## src/rtl/acc_result_fifo_if.sv

```systemverilog
// ============================================================================
// Module   : acc_result_fifo_if
// Purpose  : Valid/ready stream carrying one accumulator result per transfer.
// Revision : 1.0 - initial release
// ============================================================================
`default_nettype none

interface acc_result_fifo_if #(
    parameter int DATA_WIDTH = 32
);
    logic                  valid;
    logic                  ready;
    logic [DATA_WIDTH-1:0] data;

    modport master (output valid, output data, input ready);
    modport slave  (input valid, input data, output ready);
endinterface

`default_nettype wire

```

## src/rtl/acc_result_fifo.sv

```systemverilog
// ============================================================================
// Module   : acc_result_fifo
// Purpose  : First-word-fall-through result FIFO behind the accumulator core.
//            Optional occupancy high-watermark under ACC_FIFO_WATERMARK_EN.
// Revision : 1.0 - initial release
// ============================================================================
`default_nettype none

module acc_result_fifo #(
    parameter int  DATA_WIDTH = 32,
    parameter int  DEPTH      = 4,
    localparam int PTR_W      = $clog2(DEPTH),
    localparam int CNT_W      = $clog2(DEPTH) + 1
) (
    input  wire logic             clk,
    input  wire logic             rst_n,
    acc_result_fifo_if.slave      s_in,
    acc_result_fifo_if.master     m_out,
    output logic [CNT_W-1:0]      count,
    output logic                  full,
    output logic                  empty,
    input  wire logic             wm_clr,
    output logic [CNT_W-1:0]      high_wm
);

    localparam logic [CNT_W-1:0] C_DEPTH = CNT_W'(DEPTH);

    logic [DATA_WIDTH-1:0] r_mem [DEPTH];
    logic [PTR_W-1:0]      r_wr_ptr;
    logic [PTR_W-1:0]      r_rd_ptr;
    logic [CNT_W-1:0]      r_count;

    logic w_full;
    logic w_empty;
    logic w_push;
    logic w_pop;

    // Status is decoded from the registered count only, so no input can
    // reach any output combinationally.
    assign w_full  = (r_count == C_DEPTH);
    assign w_empty = (r_count == '0);
    assign w_push  = s_in.valid & ~w_full;
    assign w_pop   = m_out.ready & ~w_empty;

    assign s_in.ready  = ~w_full;
    assign m_out.valid = ~w_empty;
    assign m_out.data  = w_empty ? '0 : r_mem[r_rd_ptr];
    assign count       = r_count;
    assign full        = w_full;
    assign empty       = w_empty;

    // Storage holds no reset: contents are unreachable once count is zero.
    always_ff @(posedge clk) begin
        if (w_push) begin
            r_mem[r_wr_ptr] <= s_in.data;
        end
    end

    always_ff @(posedge clk or negedge rst_n) begin
        if (!rst_n) begin
            r_wr_ptr <= '0;
            r_rd_ptr <= '0;
            r_count  <= '0;
        end else begin
            if (w_push) begin
                r_wr_ptr <= r_wr_ptr + PTR_W'(1);
            end
            if (w_pop) begin
                r_rd_ptr <= r_rd_ptr + PTR_W'(1);
            end
            if (w_push && !w_pop) begin
                r_count <= r_count + CNT_W'(1);
            end else if (w_pop && !w_push) begin
                r_count <= r_count - CNT_W'(1);
            end
        end
    end

`ifdef ACC_FIFO_WATERMARK_EN
    logic [CNT_W-1:0] r_high_wm;

    // Clear reloads with the present occupancy rather than zero.
    always_ff @(posedge clk or negedge rst_n) begin
        if (!rst_n) begin
            r_high_wm <= '0;
        end else if (wm_clr) begin
            r_high_wm <= r_count;
        end else if (r_count > r_high_wm) begin
            r_high_wm <= r_count;
        end
    end

    assign high_wm = r_high_wm;
`else
    logic w_wm_clr_unused;

    assign w_wm_clr_unused = wm_clr;
    assign high_wm         = '0;
`endif

endmodule

`default_nettype wire

```

## src/flat_wrapper.sv

```systemverilog
// flat-port wrapper written by rule: the top's interface ports become plain ports
module acc_result_fifo_flat 
#(
    parameter int  DATA_WIDTH = 32,
    parameter int  DEPTH      = 4,
    localparam int PTR_W      = $clog2(DEPTH),
    localparam int CNT_W      = $clog2(DEPTH) + 1
)
  (clk, rst_n, count, full, empty, wm_clr, high_wm, s_in_valid, s_in_data, s_in_ready, m_out_valid, m_out_data, m_out_ready);
  acc_result_fifo_if #(.DATA_WIDTH(DATA_WIDTH)) s_in_i ();
  acc_result_fifo_if #(.DATA_WIDTH(DATA_WIDTH)) m_out_i ();
  input  wire logic clk;
  input  wire logic rst_n;
  output logic [CNT_W-1:0] count;
  output logic full;
  output logic empty;
  input  wire logic wm_clr;
  output logic [CNT_W-1:0] high_wm;
  input wire logic [$bits(s_in_i.valid)-1:0] s_in_valid;
  input wire logic [$bits(s_in_i.data)-1:0] s_in_data;
  output wire logic [$bits(s_in_i.ready)-1:0] s_in_ready;
  output wire logic [$bits(m_out_i.valid)-1:0] m_out_valid;
  output wire logic [$bits(m_out_i.data)-1:0] m_out_data;
  input wire logic [$bits(m_out_i.ready)-1:0] m_out_ready;
  assign s_in_i.valid = s_in_valid;
  assign s_in_i.data = s_in_data;
  assign s_in_ready = s_in_i.ready;
  assign m_out_valid = m_out_i.valid;
  assign m_out_data = m_out_i.data;
  assign m_out_i.ready = m_out_ready;
  acc_result_fifo #(.DATA_WIDTH(DATA_WIDTH), .DEPTH(DEPTH)) u_core (.clk(clk), .rst_n(rst_n), .s_in(s_in_i), .m_out(m_out_i), .count(count), .full(full), .empty(empty), .wm_clr(wm_clr), .high_wm(high_wm));
endmodule
```

## config.mk

```make
export PLATFORM = asap7
export DESIGN_NAME = acc_result_fifo_flat
export DESIGN_NICKNAME = d
export VERILOG_FILES = /design/src/rtl/acc_result_fifo_if.sv /design/src/rtl/acc_result_fifo.sv /design/src/flat_wrapper.sv
export SDC_FILE = /design/constraint.sdc
export NUM_CORES = 1
export LEC_CHECK = 0
export ABC_AREA = 0
export ABC_CLOCK_PERIOD_IN_PS = 250
export BUFFER_PORTS_ARGS = -buffer_cell BUFx2_ASAP7_75t_R
export CAP_MARGIN = 10
export CORE_MARGIN = 1
export CORE_UTILIZATION = 59
export CORNER = BC
export DETAILED_ROUTE_END_ITERATION = 10
export HOLD_SLACK_MARGIN = 8.0
export PLACE_DENSITY_LB_ADDON = 0.2
export SETUP_SLACK_MARGIN = 40.0
export SYNTH_ARGS = -nofsm -noshare
export SYNTH_HDL_FRONTEND = slang
export SYNTH_SLANG_ARGS = --single-unit
```

## constraint.sdc

```tcl
# times in ps, capacitances in fF
create_clock -name clk -period 250 [get_ports clk]
set_input_delay 50 -clock clk [delete_from_list [all_inputs] [get_ports clk]]
set_output_delay 50 -clock clk [all_outputs]
set_load 1 [all_outputs]
```

## asap7_excerpts/config.mk

```make
# Excerpt of asap7/config.mk
# The design's config.mk overrides what is set with ?=.
export DONT_USE_CELLS          = *x1p*_ASAP7* *xp*_ASAP7*
export DONT_USE_CELLS          += SDF* ICG*
export PLACE_DENSITY ?= 0.60
export MIN_ROUTING_LAYER       ?= M2
export MIN_CLK_ROUTING_LAYER   ?= M4
export MAX_ROUTING_LAYER       ?= M7
```

## asap7_excerpts/tech.lef

```lef
# Excerpt of asap7/lef/asap7_tech_1x_201209.lef
LAYER M1
  TYPE ROUTING ;
  DIRECTION VERTICAL ;
  PITCH 0.036 ;
  WIDTH 0.018 ;
END M1
LAYER M2
  TYPE ROUTING ;
  DIRECTION HORIZONTAL ;
  WIDTH 0.018 ;
  PITCH 0.045 0.036 ;
END M2
LAYER M3
  TYPE ROUTING ;
  DIRECTION VERTICAL ;
  PITCH 0.036 ;
  WIDTH 0.018 ;
END M3
LAYER M4
  TYPE ROUTING ;
  DIRECTION HORIZONTAL ;
  PITCH 0.048 ;
  WIDTH 0.024 ;
END M4
LAYER M5
  TYPE ROUTING ;
  DIRECTION VERTICAL ;
  PITCH 0.048 ;
  WIDTH 0.024 ;
END M5
LAYER M6
  TYPE ROUTING ;
  DIRECTION HORIZONTAL ;
  PITCH 0.064 ;
  WIDTH 0.032 ;
END M6
LAYER M7
  TYPE ROUTING ;
  DIRECTION VERTICAL ;
  PITCH 0.064 ;
  WIDTH 0.032 ;
  TYPE ROUTING ;
  DIRECTION VERTICAL ;
END M7
# Excerpt of asap7/lef/asap7sc7p5t_28_R_1x_220121a.lef
SITE asap7sc7p5t
  CLASS CORE ;
  SIZE 0.054 BY 0.270 ;
END asap7sc7p5t
```

## asap7_excerpts/setRC.tcl

```tcl
# Excerpt of asap7/setRC.tcl
# Resistance in kohm and capacitance in fF, per um of wire. Final timing uses extracted values instead.
set_layer_rc -layer M2 -resistance 4.62311E-02 -capacitance 1.84542E-01
set_layer_rc -layer M3 -resistance 3.63251E-02 -capacitance 1.53955E-01
set_layer_rc -layer M4 -resistance 2.03083E-02 -capacitance 1.89434E-01
set_layer_rc -layer M5 -resistance 1.93005E-02 -capacitance 1.71593E-01
set_layer_rc -layer M6 -resistance 1.18619E-02 -capacitance 1.76146E-01
set_layer_rc -layer M7 -resistance 1.25311E-02 -capacitance 1.47030E-01
set_wire_rc -signal -resistance 3.23151E-02 -capacitance 1.73323E-01
set_wire_rc -clock -resistance 5.13971E-02 -capacitance 1.44549E-01
```

## asap7_excerpts/cells.lib

```liberty
/* Excerpt of the cell library that the flow read, with its values unchanged. Cells: for some kinds
   of gate, the type with the most total area after synthesis (run 1). It also covers part of the
   worst setup path after synthesis (run 1). Some of that path's arcs have their delay table, in
   full. Of an arc's conditions, only those that set its delay on the path are kept. Further tables
   are examples, with their first few index points only. Units and nominal conditions, the same in
   each file, are given once. Everything else is left out. */
/* asap7/lib/NLDM/asap7sc7p5t_AO_RVT_FF_nldm_211120.lib.gz */
library (asap7sc7p5t_AO_RVT_FF_nldm_211120) {
  delay_model : table_lookup;
  capacitive_load_unit (1,ff);
  leakage_power_unit : "1pW";
  time_unit : "1ps";
  voltage_unit : "1V";
  nom_temperature : 0;
  nom_voltage : 0.77;
  operating_conditions (PVT_0P77V_0C) {
    process : 1;
    temperature : 0;
    voltage : 0.77;
  }
  power_lut_template (power_template_7x7_x1) {
    variable_1 : input_transition_time;
    variable_2 : total_output_net_capacitance;
  }
  cell (AO21x2_ASAP7_75t_R) {
    area : 0.10206;
    leakage_power () {
      value : 117.924;
    }
    pin (Y) {
      direction : output;
      function : "(A1 * A2) + (B)";
      internal_power () {
        related_pin : "B";
        when : "(!A1 * !A2)";
        rise_power (power_template_7x7_x1) {
          index_1 ("5, 10");
          index_2 ("1.44, 2.88, 5.76");
          values ( \
            "0.21697, 0.227833, 0.23929", \
            "0.205978, 0.214328, 0.227358" \
          );
        }
      }
    }
    pin (A1) {
      direction : input;
      capacitance : 0.619635;
    }
    pin (A2) {
      direction : input;
      capacitance : 0.635558;
    }
    pin (B) {
      direction : input;
      capacitance : 0.635811;
    }
  }
}
/* asap7/lib/NLDM/asap7sc7p5t_OA_RVT_FF_nldm_211120.lib.gz */
library (asap7sc7p5t_OA_RVT_FF_nldm_211120) {
  lu_table_template (delay_template_7x7_x1) {
    variable_1 : input_net_transition;
    variable_2 : total_output_net_capacitance;
  }
  cell (OA211x2_ASAP7_75t_R) {
    area : 0.11664;
    leakage_power () {
      value : 109.87;
    }
    pin (Y) {
      direction : output;
      function : "(A1 * B * C) + (A2 * B * C)";
    }
    pin (A1) {
      direction : input;
      capacitance : 0.541166;
    }
    pin (A2) {
      direction : input;
      capacitance : 0.570419;
    }
    pin (B) {
      direction : input;
      capacitance : 0.437017;
    }
    pin (C) {
      direction : input;
      capacitance : 0.447261;
    }
  }
  cell (OA21x2_ASAP7_75t_R) {
    area : 0.10206;
    pin (Y) {
      direction : output;
      function : "(A1 * B) + (A2 * B)";
      timing () {
        related_pin : "B";
        timing_sense : positive_unate;
        timing_type : combinational;
        when : "(A1 * !A2)";
        cell_rise (delay_template_7x7_x1) {
          index_1 ("5, 10, 20, 40, 80, 160, 320");
          index_2 ("1.44, 2.88, 5.76, 11.52, 23.04, 46.08, 92.16");
          values ( \
            "16.2206, 18.7715, 23.1502, 31.1067, 46.4611, 76.8978, 137.659", \
            "17.1387, 19.688, 24.067, 32.0298, 47.3849, 77.8255, 138.587", \
            "18.9316, 21.4773, 25.8598, 33.8223, 49.1643, 79.6105, 140.368", \
            "21.713, 24.3251, 28.7729, 36.8195, 52.1936, 82.6403, 143.418", \
            "25.7161, 28.3808, 32.8934, 40.9589, 56.4464, 86.9932, 147.727", \
            "31.0501, 33.8855, 38.5195, 46.6284, 62.1785, 92.6434, 153.608", \
            "37.5161, 40.666, 45.6937, 54.1401, 69.7116, 100.244, 161.192" \
          );
        }
      }
    }
    pin (A1) {
      direction : input;
      capacitance : 0.618357;
    }
    pin (A2) {
      direction : input;
      capacitance : 0.64849;
    }
    pin (B) {
      direction : input;
      capacitance : 0.636321;
    }
  }
}
/* asap7/lib/NLDM/asap7sc7p5t_SIMPLE_RVT_FF_nldm_211120.lib.gz */
library (asap7sc7p5t_SIMPLE_RVT_FF_nldm_250407) {
  cell (NAND2x1_ASAP7_75t_R) {
    area : 0.08748;
    cell_leakage_power : 73.0228;
    leakage_power () {
      value : 73.0228;
    }
    pin (Y) {
      direction : output;
      function : "(!A) + (!B)";
    }
    pin (A) {
      direction : input;
      capacitance : 1.07898;
    }
    pin (B) {
      direction : input;
      capacitance : 1.08055;
    }
  }
  cell (NOR2x1_ASAP7_75t_R) {
    area : 0.08748;
    cell_leakage_power : 45.8729;
    leakage_power () {
      value : 45.8729;
    }
    pin (Y) {
      direction : output;
      function : "(!A * !B)";
    }
    pin (A) {
      direction : input;
      capacitance : 1.08944;
    }
    pin (B) {
      direction : input;
      capacitance : 1.10419;
    }
  }
}
/* asap7/lib/NLDM/asap7sc7p5t_SEQ_RVT_FF_nldm_220123.lib */
library (asap7sc7p5t_SEQ_RVT_FF_nldm_220123) {
  lu_table_template (delay_template_7x7) {
    variable_1 : input_net_transition;
    variable_2 : total_output_net_capacitance;
  }
  power_lut_template (passive_power_template_7x1) {
    variable_1 : input_transition_time;
  }
  cell (DFFASRHQNx1_ASAP7_75t_R) {
    area : 0.37908;
    pin (QN) {
      direction : output;
      function : "IQN";
      timing () {
        related_pin : "CLK";
        timing_sense : non_unate;
        timing_type : rising_edge;
        cell_fall (delay_template_7x7) {
          index_1 ("5, 10, 20, 40, 80, 160, 320");
          index_2 ("0.72, 1.44, 2.88, 5.76, 11.52, 23.04, 46.08");
          values ( \
            "36.5224, 40.4407, 46.7566, 56.3899, 71.9257, 99.6584, 153.253", \
            "38.0546, 41.9779, 48.2945, 57.9249, 73.4601, 101.169, 154.744", \
            "40.8568, 44.7739, 51.0991, 60.73, 76.2625, 103.966, 157.508", \
            "45.0069, 48.9207, 55.2367, 64.8754, 80.4174, 108.155, 161.747", \
            "50.5199, 54.4289, 60.7485, 70.3828, 85.9414, 113.695, 167.257", \
            "57.7569, 61.6462, 67.9493, 77.5765, 93.1119, 120.851, 174.49", \
            "66.8251, 70.6945, 76.9778, 86.5942, 102.135, 129.85, 183.41" \
          );
        }
      }
    }
    pin (CLK) {
      direction : input;
      capacitance : 0.503152;
    }
    pin (D) {
      direction : input;
      capacitance : 0.623429;
    }
    pin (RESETN) {
      direction : input;
      capacitance : 0.802909;
    }
    pin (SETN) {
      direction : input;
      capacitance : 1.16446;
    }
    ff (IQN,IQNN) {
      clear : "!SETN";
      clocked_on : "CLK";
      next_state : "!D";
      preset : "!RESETN";
    }
  }
  cell (DFFHQNx1_ASAP7_75t_R) {
    area : 0.2916;
    leakage_power () {
      value : 150.698;
    }
    pin (QN) {
      direction : output;
      function : "IQN";
    }
    pin (CLK) {
      direction : input;
      capacitance : 0.52201;
      internal_power () {
        when : "(!D * !QN)";
        fall_power (passive_power_template_7x1) {
          index_1 ("5, 10, 20");
          values ( \
            "0.729938, 0.724046, 0.718802" \
          );
        }
      }
    }
    pin (D) {
      direction : input;
      capacitance : 0.62135;
    }
    ff (IQN,IQNN) {
      clocked_on : "CLK";
      next_state : "!D";
    }
  }
}
```

* Yosys cells after proc, flatten, opt, wreduce, memory -nomap -nowiden
Memories as Yosys holds them, arrays and structs flattened. Cells that the tools add are included.
Word-level totals: bits in read-only memories 0, bits of input ports 37, memory bits (writable) 128, memories kept 1, register bits after elaboration 7, latch bits 0
Memory list:
- u_core.r_mem | words 4, bits a word 32, read ports 1, clocked after Yosys merged registers in 0, write ports 1, RTL line acc_result_fifo.sv:28 | logic [DATA_WIDTH-1:0] r_mem [DEPTH];
Cells by class: reductions and logical operators 6, add/sub/neg operators 4, equality and inequality tests 1, div/mod/pow operators 0, $lt $le $gt $ge 0, muxes and demuxes 5, shift-type cells 0, bitwise gates (word level) 4, multipliers 0
Operator list (count):
- two-way mux 32 bit | 1
- two-way mux 3 bit | 2
- adder 2 x 1 -> 2 bit, second input constant | 2
- adder 3 x 1 -> 3 bit, second input constant | 1
- == test 3 bit, second input constant | 1
- zero test 3 bit | 1
- subtractor 3 x 1 -> 3 bit, second input constant | 1
- AND 1 bit | 2
- logical AND 1 bit | 2
- zero test 1 bit | 2
- two-way mux 1 bit | 2
- inverter 1 bit | 2
- nonzero test 2 bit | 1

* Longest topological paths before layout
Gate-level depths: netlist (run 1).
depth after elaboration 7, depth in mapped cells 6, depth with buffers taken out 4

* Least setup slack after synthesis (run 1)
Ideal clock, no wire load.
kind reg-to-output, start point register u_core.r_count[0], in the netlist u_core.count[0], end point output m_out_data[10], arrival time 151.7 ps, slack 48.3 ps, cell stages (with the launch flop) 5, path through DFFASRHQNx1 AND2x2 NAND2x1 BUFx2 OA21x2
Between the ends: longest elaborated chain between the ends 2
RTL lines:
- start, declared | RTL line acc_result_fifo.sv:31 | logic [CNT_W-1:0] r_count;
- start signal, assigned | RTL line acc_result_fifo.sv:72 | r_count <= r_count + CNT_W'(1);
- start signal, assigned | RTL line acc_result_fifo.sv:74 | r_count <= r_count - CNT_W'(1);
- zero test 3 bit | RTL line acc_result_fifo.sv:41 | assign w_empty = (r_count == '0);
- two-way mux 32 bit | RTL line acc_result_fifo.sv:47 | assign m_out.data = w_empty ? '0 : r_mem[r_rd_ptr];
- end, declared | RTL line flat_wrapper.sv:23 | output wire logic [$bits(m_out_i.data)-1:0] m_out_data;
No other way between the ends.

* Final worst setup path (run 1)
start point register u_core.r_rd_ptr[0], end point output m_out_data[6]
Between the ends: longest elaborated chain between the ends 2
RTL lines:
- start, declared | RTL line acc_result_fifo.sv:30 | logic [PTR_W-1:0] r_rd_ptr;
- start signal, assigned | RTL line acc_result_fifo.sv:69 | r_rd_ptr <= r_rd_ptr + PTR_W'(1);
- memory read (4 x 32 bit)
- two-way mux 32 bit | RTL line acc_result_fifo.sv:47
No other way between the ends.

* The excerpt's cells in the synthesized netlist (run 1)
Cells by type:
- DFFHQNx1 | count 128, area of all instances 37.325 um^2
- AO21x2 | count 105, area of all instances 10.716 um^2
- NOR2x1 | count 97, area of all instances 8.486 um^2
- OA211x2 | count 69, area of all instances 8.048 um^2
- NAND2x1 | count 67, area of all instances 5.861 um^2
- OA21x2 | count 34, area of all instances 3.470 um^2
- DFFASRHQNx1 | count 7, area of all instances 2.654 um^2
- types not in the excerpt (18) | count 213, area of all instances 18.021 um^2
- all cells | count 720, area of all instances 94.580 um^2

* Slew, load and delay along the worst setup path after synthesis (run 1)
Ideal clock, no wire load.
Launch: kind reg-to-output, clock arrival at the launching flip-flop 0.0 ps
Arc by arc:
- DFFASRHQNx1 | timing arc CLK->QN, transitions rise->fall, input slew 0.0 ps, output load 5.97 fF, arc delay 55.4 ps
- AND2x2 | timing arc A->Y, transitions fall->fall, input slew 41.4 ps, output load 2.29 fF, arc delay 26.7 ps
- NAND2x1 | timing arc B->Y, transitions fall->rise, input slew 10.4 ps, output load 6.13 fF, arc delay 22.7 ps
- BUFx2 | timing arc A->Y, transitions rise->rise, input slew 42.0 ps, output load 6.36 fF, arc delay 28.4 ps
- OA21x2 | timing arc B->Y, transitions rise->rise, input slew 22.5 ps, output load 1.00 fF, arc delay 18.5 ps
At the end point: arrival time 151.7 ps, data required time 200.0 ps, slack 48.3 ps

==> results of run 1 <==
## report_power, final
group	leakage, uW	internal (uW)	total [uW]	switching (uW)
logic	0.0430	1650	2830	1190
registers	0.0208	1580	1870	290
clock network	0.00551	635	960	325
## synthesized netlist by cell type
cell | instances | area share, %
NOR2x1 | 97 | 9.0
DFFASRHQNx1 | 7 | 2.8
AO21x2 | 105 | 11
XNOR2x2 | 4 | 0.68
DFFHQNx1 | 128 | 39
AOI21x1 | 1 | 0.12
AND2x2 | 4 | 0.37
INVx2 | 2 | 0.12
AO21x1 | 25 | 2.3
TIELOx1 | 1 | 0.046
OR3x1 | 4 | 0.37
OA211x2 | 69 | 8.5
BUFx6f | 10 | 1.5
AND3x1 | 35 | 3.2
BUFx4f | 4 | 0.49
XOR2x2 | 1 | 0.17
NAND2x1 | 67 | 6.2
BUFx12f | 11 | 3.1
OR5x1 | 1 | 0.12
OA21x2 | 34 | 3.7
BUFx2 | 27 | 2.1
BUFx3 | 6 | 0.55
INVx1 | 74 | 3.4
NAND2x2 | 2 | 0.31
TIEHIx1 | 1 | 0.046
## cell families (layout without fill, tap and decap cells)
kind of cell    Yosys count  in the layout  share of synthesized area, %
compound gates          234            234                          25.9
simple gates            210            210                          19.6
flops                   135            135                          42.3
buf+inv                 134            252                          11.3
xor+xnor                  5              5                         0.848
other cells               2             10                        0.0925
## registers in the layout, summed over array words and instances, names as in the netlist
signal,count
u_core.r_wr_ptr,2
u_core.count,3
u_core.r_rd_ptr,2
u_core.r_mem,128
## critical path, delay by kind of cell, from the launching register on
family / cells / cell delay (ps)
buf+inv: 4 / 65
flops: 1 / 42
compound gates: 2 / 42
simple gates: 1 / 6
## layer usage
metal	part of all wire [%]	vias up	wire [um]	global-route usage, %
M7	0	-	0	0
M3	50	408	956	23.4
M5	2.7	0	52	3.14
M4	11	63	212	3.05
M6	0	0	0	0
M1	-	2596	-	-
M2	36	3519	696	24.8
## cell type report
cell class | instances | area [um^2]
Tie cell | 10 | 0.437
Clock inverter | 2 | 0.175
Fill cell | 798 | 45.4
Clock buffer | 30 | 5.73
Timing Repair Buffer | 144 | 14.3
Tap cell | 92 | 2.68
Inverter | 76 | 3.44
Multi-Input combinational cell | 449 | 44.1
Sequential cell | 135 | 40.0
## per-stage QoR
step / util (%) / setup TNS [ps]
floorplan: - / 0
global placement: 62.5 / 0
detailed placement: 62.5 / 0
CTS: 70.2 / -447
global route: 71.0 / -748
finish: 71.0 / -530
## what timing repair did
item / 4_1_cts / 5_1_grt
hold buffers: 34 / 1
setup endpoints to repair: 37 / 39
gates resized for setup: 49 / 12
gates cloned: 9 / 2
pin swaps: 4 / 8
hold endpoints to repair: 81 / 3
setup buffers: 7 / 2
## worst min path at each step
| stage | startpoint | to | slack [ps] |
|---|---|---|---|
| 6_report | m_out_ready | u_core.r_rd_ptr[0] | 11 |
| 5_1_grt | m_out_ready | u_core.r_rd_ptr[0] | 10 |
| 4_1_cts | s_in_data[11] | u_core.r_mem[2][11] | 9 |
| 3_5_place_dp | u_core.r_mem[1][0] | u_core.r_mem[1][0] | 45 |
| 3_3_place_gp | u_core.r_mem[1][0] | u_core.r_mem[1][0] | 44 |
| 2_1_floorplan | rst_n | u_core.count[0] | 33 |
==> flow_summary.yaml, run 1 <==
power:
  ir_drop_v: 0.0130
  total_power_uw: 5660
  pwr_density_cell_mw_per_mm2: 51100
  leakage_uw: 0.0693
cells_and_area:
  stdcell_area_um2: 111
  antenna_cells: 0
  layout_common_cells: "DFFHQNx1 (128), AO21x2 (105), NOR2x1 (97)"
  layout-drive-gt1-share_pct: 47.9
  area_growth_pct: 17.2
  mostFrequentLayoutCell: "DFFHQNx1"
  fin_cells: 938
  nNetsFinal: 870
worst_hold_path:
  hp-class: "in2reg"
  whs_path_depth: 3
global_routing:
  grt-ovfl-total: 0
  globalRouteTotalUtil_pct: 11.2
  grt_max_degree: 51
  grt_pass1_wl_um: 3070
  grt_pass1_vias: 6377
placed_design:
  dp_slack_ps: 39.4
  routabilityCongestion: 0.517
  dpl.hpwl_um: 1040
  port_buffers: 74
  placedCellCount: 851
  place_area_um2: 97.7
clock_tree:
  clk_latency_ps: 61
  cts.sinks: 135
  tritoncts: "built"
  cts_buffer_depth: 2
  clk_pin_slew_worst_paths_ps: 11
  cts_buffers: 17
  cts_root_buffer: "BUFx4"
  cts-htree-levels: 4
timing:
  period_share_pct: 108
  rsz0062_at_grt: "true"
  final_max_slew_viol_count: 0
  finalHoldViolCount: 0
  setup_viol: 32
  worst_pin_slew_ps: 99.1
  post-route-min-period_ps: 270
  holdWs_ps: 11.5
  fin_skew_ps: 4.02
  slew_headroom_pct: 69.0
  fin_ws_ps: -19.9
  fmax_mhz: 3710
logic_synthesis:
  avgSynthCellArea_um2: 0.131
  synth_seq_cells: 135
  ys_types: 25
  yosysWarningCount: 1
  synth_area_um2: 94.6
  syn_inst: 720
  yosysSeqAreaShare_pct: 42.3
setup_path:
  cp_max_fo: 6
  critical_path_class: "reg2out"
  worstPathArrival_ps: 220
  reg2reg_depth: 5
  r2r_end: "u_core.r_mem[1][13]"
  regToRegSetupSlack_ps: 45
  critPathLaunchType: "flop"
  endpoint: "m_out_data[6]"
  end_kind: "output pin"
  startpoint: "u_core.r_rd_ptr[0]"
  crit_path_top_delay_cell: "DFFASRHQNx1"
  path_cells: "BUFx6f, BUFx12f, BUFx8, NAND2x1, OA211x2, OA21x2, BUFx2"
  slowest_delay_ps: 42
  timing.rr.start: "u_core.count[2]"
  critical_path_required_ps: 200
drt:
  dr_total_vias: 6586
  post_drt_wl_per_cell_um: 2.04
  drc: 0
  ant_nets: 0
  dr.first_iter.drc_count: 160
  wl_um: 1920
  drt_pre_antenna_iters: 4
  via_per_inst: 7.02
run_status:
  violations: "negative setup slack"
  outcome: "complete, but fails checks"
die:
  io_pins: 79
  die_w_um: 14.7
  coreArea_um2: 156
  die-area_um2: 215
  die_y_um: 14.7
  std_cell_rows: 46
  start_util_pct: 60.5
run:
  cap_violations: 0
(Power assumes the default switching activity.)
==> run 2: changes to the inputs <==
--- a/config.mk
+++ b/config.mk
@@ -19,3 +19,4 @@
 export SYNTH_ARGS = -nofsm -noshare
 export SYNTH_HDL_FRONTEND = slang
 export SYNTH_SLANG_ARGS = --single-unit
+export TNS_END_PERCENT = 30
==> flow_summary.yaml, run 2 (synthesized netlist as in run 1, its figures left out) <==
placed_design:
  placedCellCount: 851
  routabilityCongestion: 0.517
  dp_slack_ps: 39.4
  dpl.hpwl_um: 1040
  port_buffers: 74
timing:
  final_max_slew_viol_count: 0
  setup_viol: 32
  finalHoldViolCount: 0
  rsz0062_at_grt: "true"
  period_share_pct: 107
  worst_pin_slew_ps: 96.3
  finalSetupTns_ps: -479
  slew_headroom_pct: 69.9
  holdWs_ps: 12.0
  post-route-min-period_ps: 268
  fin_skew_ps: 3.78
  fmax_mhz: 3740
  fin_ws_ps: -17.7
die:
  start_util_pct: 60.5
  die_y_um: 14.7
  std_cell_rows: 46
  die_w_um: 14.7
  die-area_um2: 215
  io_pins: 79
  coreArea_um2: 156
cells_and_area:
  nNetsFinal: 861
  mostFrequentLayoutCell: "DFFHQNx1"
  antenna_cells: 0
  regMostFlops: "u_core.r_mem"
  area_growth_pct: 15.4
  layout-drive-gt1-share_pct: 46.7
  layout_common_cells: "DFFHQNx1 (128), AO21x2 (105), NOR2x1 (97)"
  fin_util_pct: 69.8
  largest_reg_flops: 128
  fin_cells: 929
power:
  switching_share_pct: 31.7
  leakage_uw: 0.0674
  intPower_uw: 3780
  clockPowerShare_pct: 17.3
  p_switching_uw: 1760
  seqPwrFrac_pct: 33.7
  ir_drop_v: 0.0127
  power_frac_comb_pct: 49.0
  pwr_density_cell_mw_per_mm2: 50800
drt:
  drt_pre_antenna_iters: 4
  dr_total_vias: 6476
  post_drt_wl_per_cell_um: 1.99
  dr.first_iter.drc_count: 169
  drc: 0
  ant_nets: 0
  via_per_inst: 6.97
  wl_um: 1850
worst_hold_path:
  whs_path_depth: 3
  hp-class: "in2reg"
clock_tree:
  cts_buffer_depth: 2
  cts_root_buffer: "BUFx4"
  cts-htree-levels: 4
  cts_buffers: 17
  clk_pin_slew_worst_paths_ps: 11
  clk_latency_ps: 61
  cts.sinks: 135
  tritoncts: "built"
global_routing:
  grt_max_degree: 51
  grt_pass1_wl_um: 2970
  grt-ovfl-total: 0
  globalRouteTotalUtil_pct: 10.8
  grt_pass1_vias: 6315
setup_path:
  reg2reg_depth: 5
  regToRegSetupSlack_ps: 57
  cp_max_fo: 13
  worstPathArrival_ps: 218
  critPathLaunchType: "flop"
  critical_path_class: "reg2out"
  end_kind: "output pin"
  critical_path_required_ps: 200
run_status:
  outcome: "complete, but fails checks"
  violations: "negative setup slack"
run:
  cap_violations: 0
-- run 2: changes by cell type in the layout (fill, tap and decap cells not counted), sizes merged --
| cell | previous run | this run |
|---|---|---|
| BUF | 174 | 165 |
-- run 2: power groups by stage --
stage | registers [uW] | logic (uW) | clock network [uW]
2_1_floorplan | 1880 | 2190 | 0
4_1_cts | 1870 | 2690 | 964
6_report | 1870 | 2720 | 960
3_3_place_gp | 1890 | 2440 | 0
3_5_place_dp | 1900 | 2470 | 0
5_1_grt | 1890 | 2840 | 990
-- run 2: area by class of cell --
| cell class | instances | area (um^2) |
|---|---|---|
| Fill cell | 803 | 47.1 |
| Multi-Input combinational cell | 449 | 43.9 |
| Sequential cell | 135 | 40.0 |
| Timing Repair Buffer | 135 | 12.8 |
| Clock buffer | 30 | 5.73 |
| Inverter | 76 | 3.44 |
| Tap cell | 92 | 2.68 |
| Tie cell | 10 | 0.437 |
| Clock inverter | 2 | 0.175 |
-- run 2: layer usage --
layer | routed length [um] | vias up | track usage, %
M1 | - | 2578 | -
M2 | 671 | 3456 | 23.8
M3 | 929 | 377 | 22.7
M4 | 195 | 65 | 3.05
M5 | 55 | 0 | 3.18
M6 | 0 | 0 | 0
M7 | 0 | - | 0
-- run 2: final timing paths --
path,startpoint,endpoint
setup / recovery,u_core.r_rd_ptr[0],m_out_data[27]
hold / removal,m_out_ready,u_core.r_rd_ptr[0]
setup reg to reg,u_core.r_wr_ptr[0],u_core.r_mem[0][21]
hold reg to reg,u_core.r_mem[1][0],u_core.r_mem[1][0]
max in group asynchronous,rst_n,u_core.r_rd_ptr[1]
min in group asynchronous,rst_n,u_core.count[2]
-- run 2: worst max-delay path, cell delays in order (launching register included) --
cell and delay [ps]:
DFFASRHQNx1 42, BUFx6f 17, BUFx6f 14, BUFx16f 17, NAND2x1 6, OA211x2 25, OA21x2 18, BUFx3 13
-- run 2: what timing repair did --
item,CTS,global route
pin swaps,9,4
endpoints found under the hold margin,81,3
setup buffers,5,0
gates resized for setup,36,6
cloned,5,1
setup endpoints to repair,37,36
hold buffers,34,1
-- run 2: metrics by stage --
step,total power (uW),area [um^2]
2_1_floorplan,4070,94.9
6_report,5540,109
3_3_place_gp,4330,97.7
4_1_cts,5520,109
3_5_place_dp,4370,97.7
5_1_grt,5720,109
==> run 3: changes to the inputs <==
--- a/config.mk
+++ b/config.mk
@@ -5,7 +5,6 @@
 export SDC_FILE = /design/constraint.sdc
 export NUM_CORES = 1
 export LEC_CHECK = 0
-export ABC_AREA = 0
 export ABC_CLOCK_PERIOD_IN_PS = 250
 export BUFFER_PORTS_ARGS = -buffer_cell BUFx2_ASAP7_75t_R
 export CAP_MARGIN = 10
@@ -14,7 +13,7 @@
 export CORNER = BC
 export DETAILED_ROUTE_END_ITERATION = 10
 export HOLD_SLACK_MARGIN = 8.0
-export PLACE_DENSITY_LB_ADDON = 0.2
+export PLACE_DENSITY = 0.81
 export SETUP_SLACK_MARGIN = 40.0
 export SYNTH_ARGS = -nofsm -noshare
 export SYNTH_HDL_FRONTEND = slang
==> flow_summary.yaml, run 3 (synthesized netlist as in run 1, its figures left out) <==
die:
  io_pins: 79
  start_util_pct: 60.5
  die_y_um: 14.7
  coreArea_um2: 156
  die_w_um: 14.7
  std_cell_rows: 46
  die-area_um2: 215
cells_and_area:
  area_growth_pct: 15.4
  fin_cells: 930
  regMostFlops: "u_core.r_mem"
  multi_input_area_um2: 44.1
  antenna_cells: 0
  mostFrequentLayoutCell: "DFFHQNx1"
  fill_cells: 754
  fin_util_pct: 69.9
  layout_common_cells: "DFFHQNx1 (128), AO21x2 (105), BUFx2 (98)"
  largest_reg_flops: 128
  seq_area_um2: 40.0
  layout-drive-gt1-share_pct: 47.3
  nNetsFinal: 862
drt:
  m3WireLength_um: 952
  dr.first_iter.drc_count: 111
  drc: 0
  m4WireLength_um: 167
  drt_pre_antenna_iters: 4
  post_drt_wl_per_cell_um: 1.98
  ant_nets: 0
  dr_total_vias: 6557
  wirelength_m2_um: 662
  via_per_inst: 7.05
  wl_um: 1840
clock_tree:
  cts_buffer_depth: 2
  clk_pin_slew_worst_paths_ps: 11
  cts_buffers: 17
  cts-htree-levels: 4
  tritoncts: "built"
  clk_latency_ps: 61
  cts_root_buffer: "BUFx4"
  cts.sinks: 135
global_routing:
  grt_pass1_wl_um: 2890
  grt_pass1_vias: 6230
  globalRouteTotalUtil_pct: 10.5
  grt-ovfl-total: 0
  grt_max_degree: 39
timing:
  worst_pin_slew_ps: 99.9
  fmax_mhz: 3730
  holdWs_ps: 11.7
  finalHoldViolCount: 0
  post-route-min-period_ps: 268
  rsz0062_at_grt: "true"
  setup_viol: 32
  final_max_slew_viol_count: 0
  period_share_pct: 107
  fin_skew_ps: 3.49
  fin_ws_ps: -18.0
  slew_headroom_pct: 68.8
run_status:
  outcome: "complete, but fails checks"
  violations: "negative setup slack"
setup_path:
  cp_max_fo: 33
  worstPathArrival_ps: 218
  end_kind: "output pin"
  critPathLaunchType: "flop"
  critical_path_class: "reg2out"
  critical_path_required_ps: 200
placed_design:
  placedCellCount: 856
  dpl.hpwl_um: 1070
  routabilityCongestion: 0.514
  port_buffers: 74
power:
  leakage_uw: 0.0674
  ir_drop_v: 0.0119
  pwr_density_cell_mw_per_mm2: 50300
run:
  cap_violations: 0
worst_hold_path:
  hp-class: "in2reg"
[run 3: changes by cell type in the layout (fill, tap and decap cells not counted), moves of 2 or more]
cell     previous run  this run
BUFx2              91        98
BUFx3              27        22
BUFx10             20        16
BUFx12              6         3
BUFx4f              2         5
NAND2x1            67        64
NAND2x2             2         5
BUFx16f             2         4
BUFx8               2         0
INVx2               3         5
INVx3               2         4
[run 3: worst paths after layout]
check / cells after the start / from / endpoint / slack [ps]
min in group asynchronous: 4 / rst_n / u_core.count[1] / 20
hold reg to reg: 2 / u_core.r_mem[1][0] / u_core.r_mem[1][0] / 46
max in group asynchronous: 4 / rst_n / u_core.r_rd_ptr[0] / 214
hold / removal: 3 / m_out_ready / u_core.r_rd_ptr[0] / 12
setup reg to reg: 5 / u_core.r_wr_ptr[0] / u_core.r_mem[0][14] / 51
setup / recovery: 4 / u_core.r_rd_ptr[1] / m_out_data[13] / -18
[run 3: worst max-delay path: stages, from the launching register on]
cell and delay, ps:
DFFASRHQNx1 45, BUFx4f 25, OA211x2 43, OA21x2 17
BUFx2 13
[run 3: where the power goes]
part           leakage, uW  total (uW)  switching [uW]  internal [uW]
combinational       0.0416        2720            1160           1570
clock              0.00502         896             325            571
sequential          0.0208        1870             290           1580
total               0.0674        5490            1770           3720
[run 3: what timing repair did]
action,in CTS,in global routing
resized for setup,26,8
pin swaps,3,3
endpoints found under the setup margin,36,39
hold buffers,29,6
gates cloned,3,2
setup buffers,2,0
hold endpoints to repair,71,13
[run 3: metrics by stage]
stage	setup WS, ps	setup TNS, ps	area [um^2]	total power [uW]
CTS	-16.2	-433	108	5440
detailed placement	34.3	0	98.4	4400
floorplan	48.3	0	94.9	4070
global route	-25.4	-754	109	5650
global placement	36.2	0	98.4	4360
finish	-18.0	-508	109	5490
[run 3: final cells by class]
| type | count | area share [%] |
|---|---|---|
| timing repair buffer | 136 | 11.9 |
| clock inverter | 4 | 0.267 |
| clock buffer | 28 | 4.75 |
| inverter | 76 | 3.15 |
| multi-input combinational | 449 | 40.4 |
| tie | 10 | 0.401 |
| sequential | 135 | 36.6 |
| tap | 92 | 2.46 |
[run 3: routing by layer]
| metal | vias up | share of wire, % | track usage [%] |
|---|---|---|---|
| M1 | 2580 | - | - |
| M7 | - | 0 | 0 |
| M2 | 3531 | 36 | 22.2 |
| M5 | 0 | 3.3 | 3.32 |
| M6 | 0 | 0 | 0 |
| M4 | 60 | 9.1 | 2.87 |
| M3 | 386 | 52 | 22.5 |
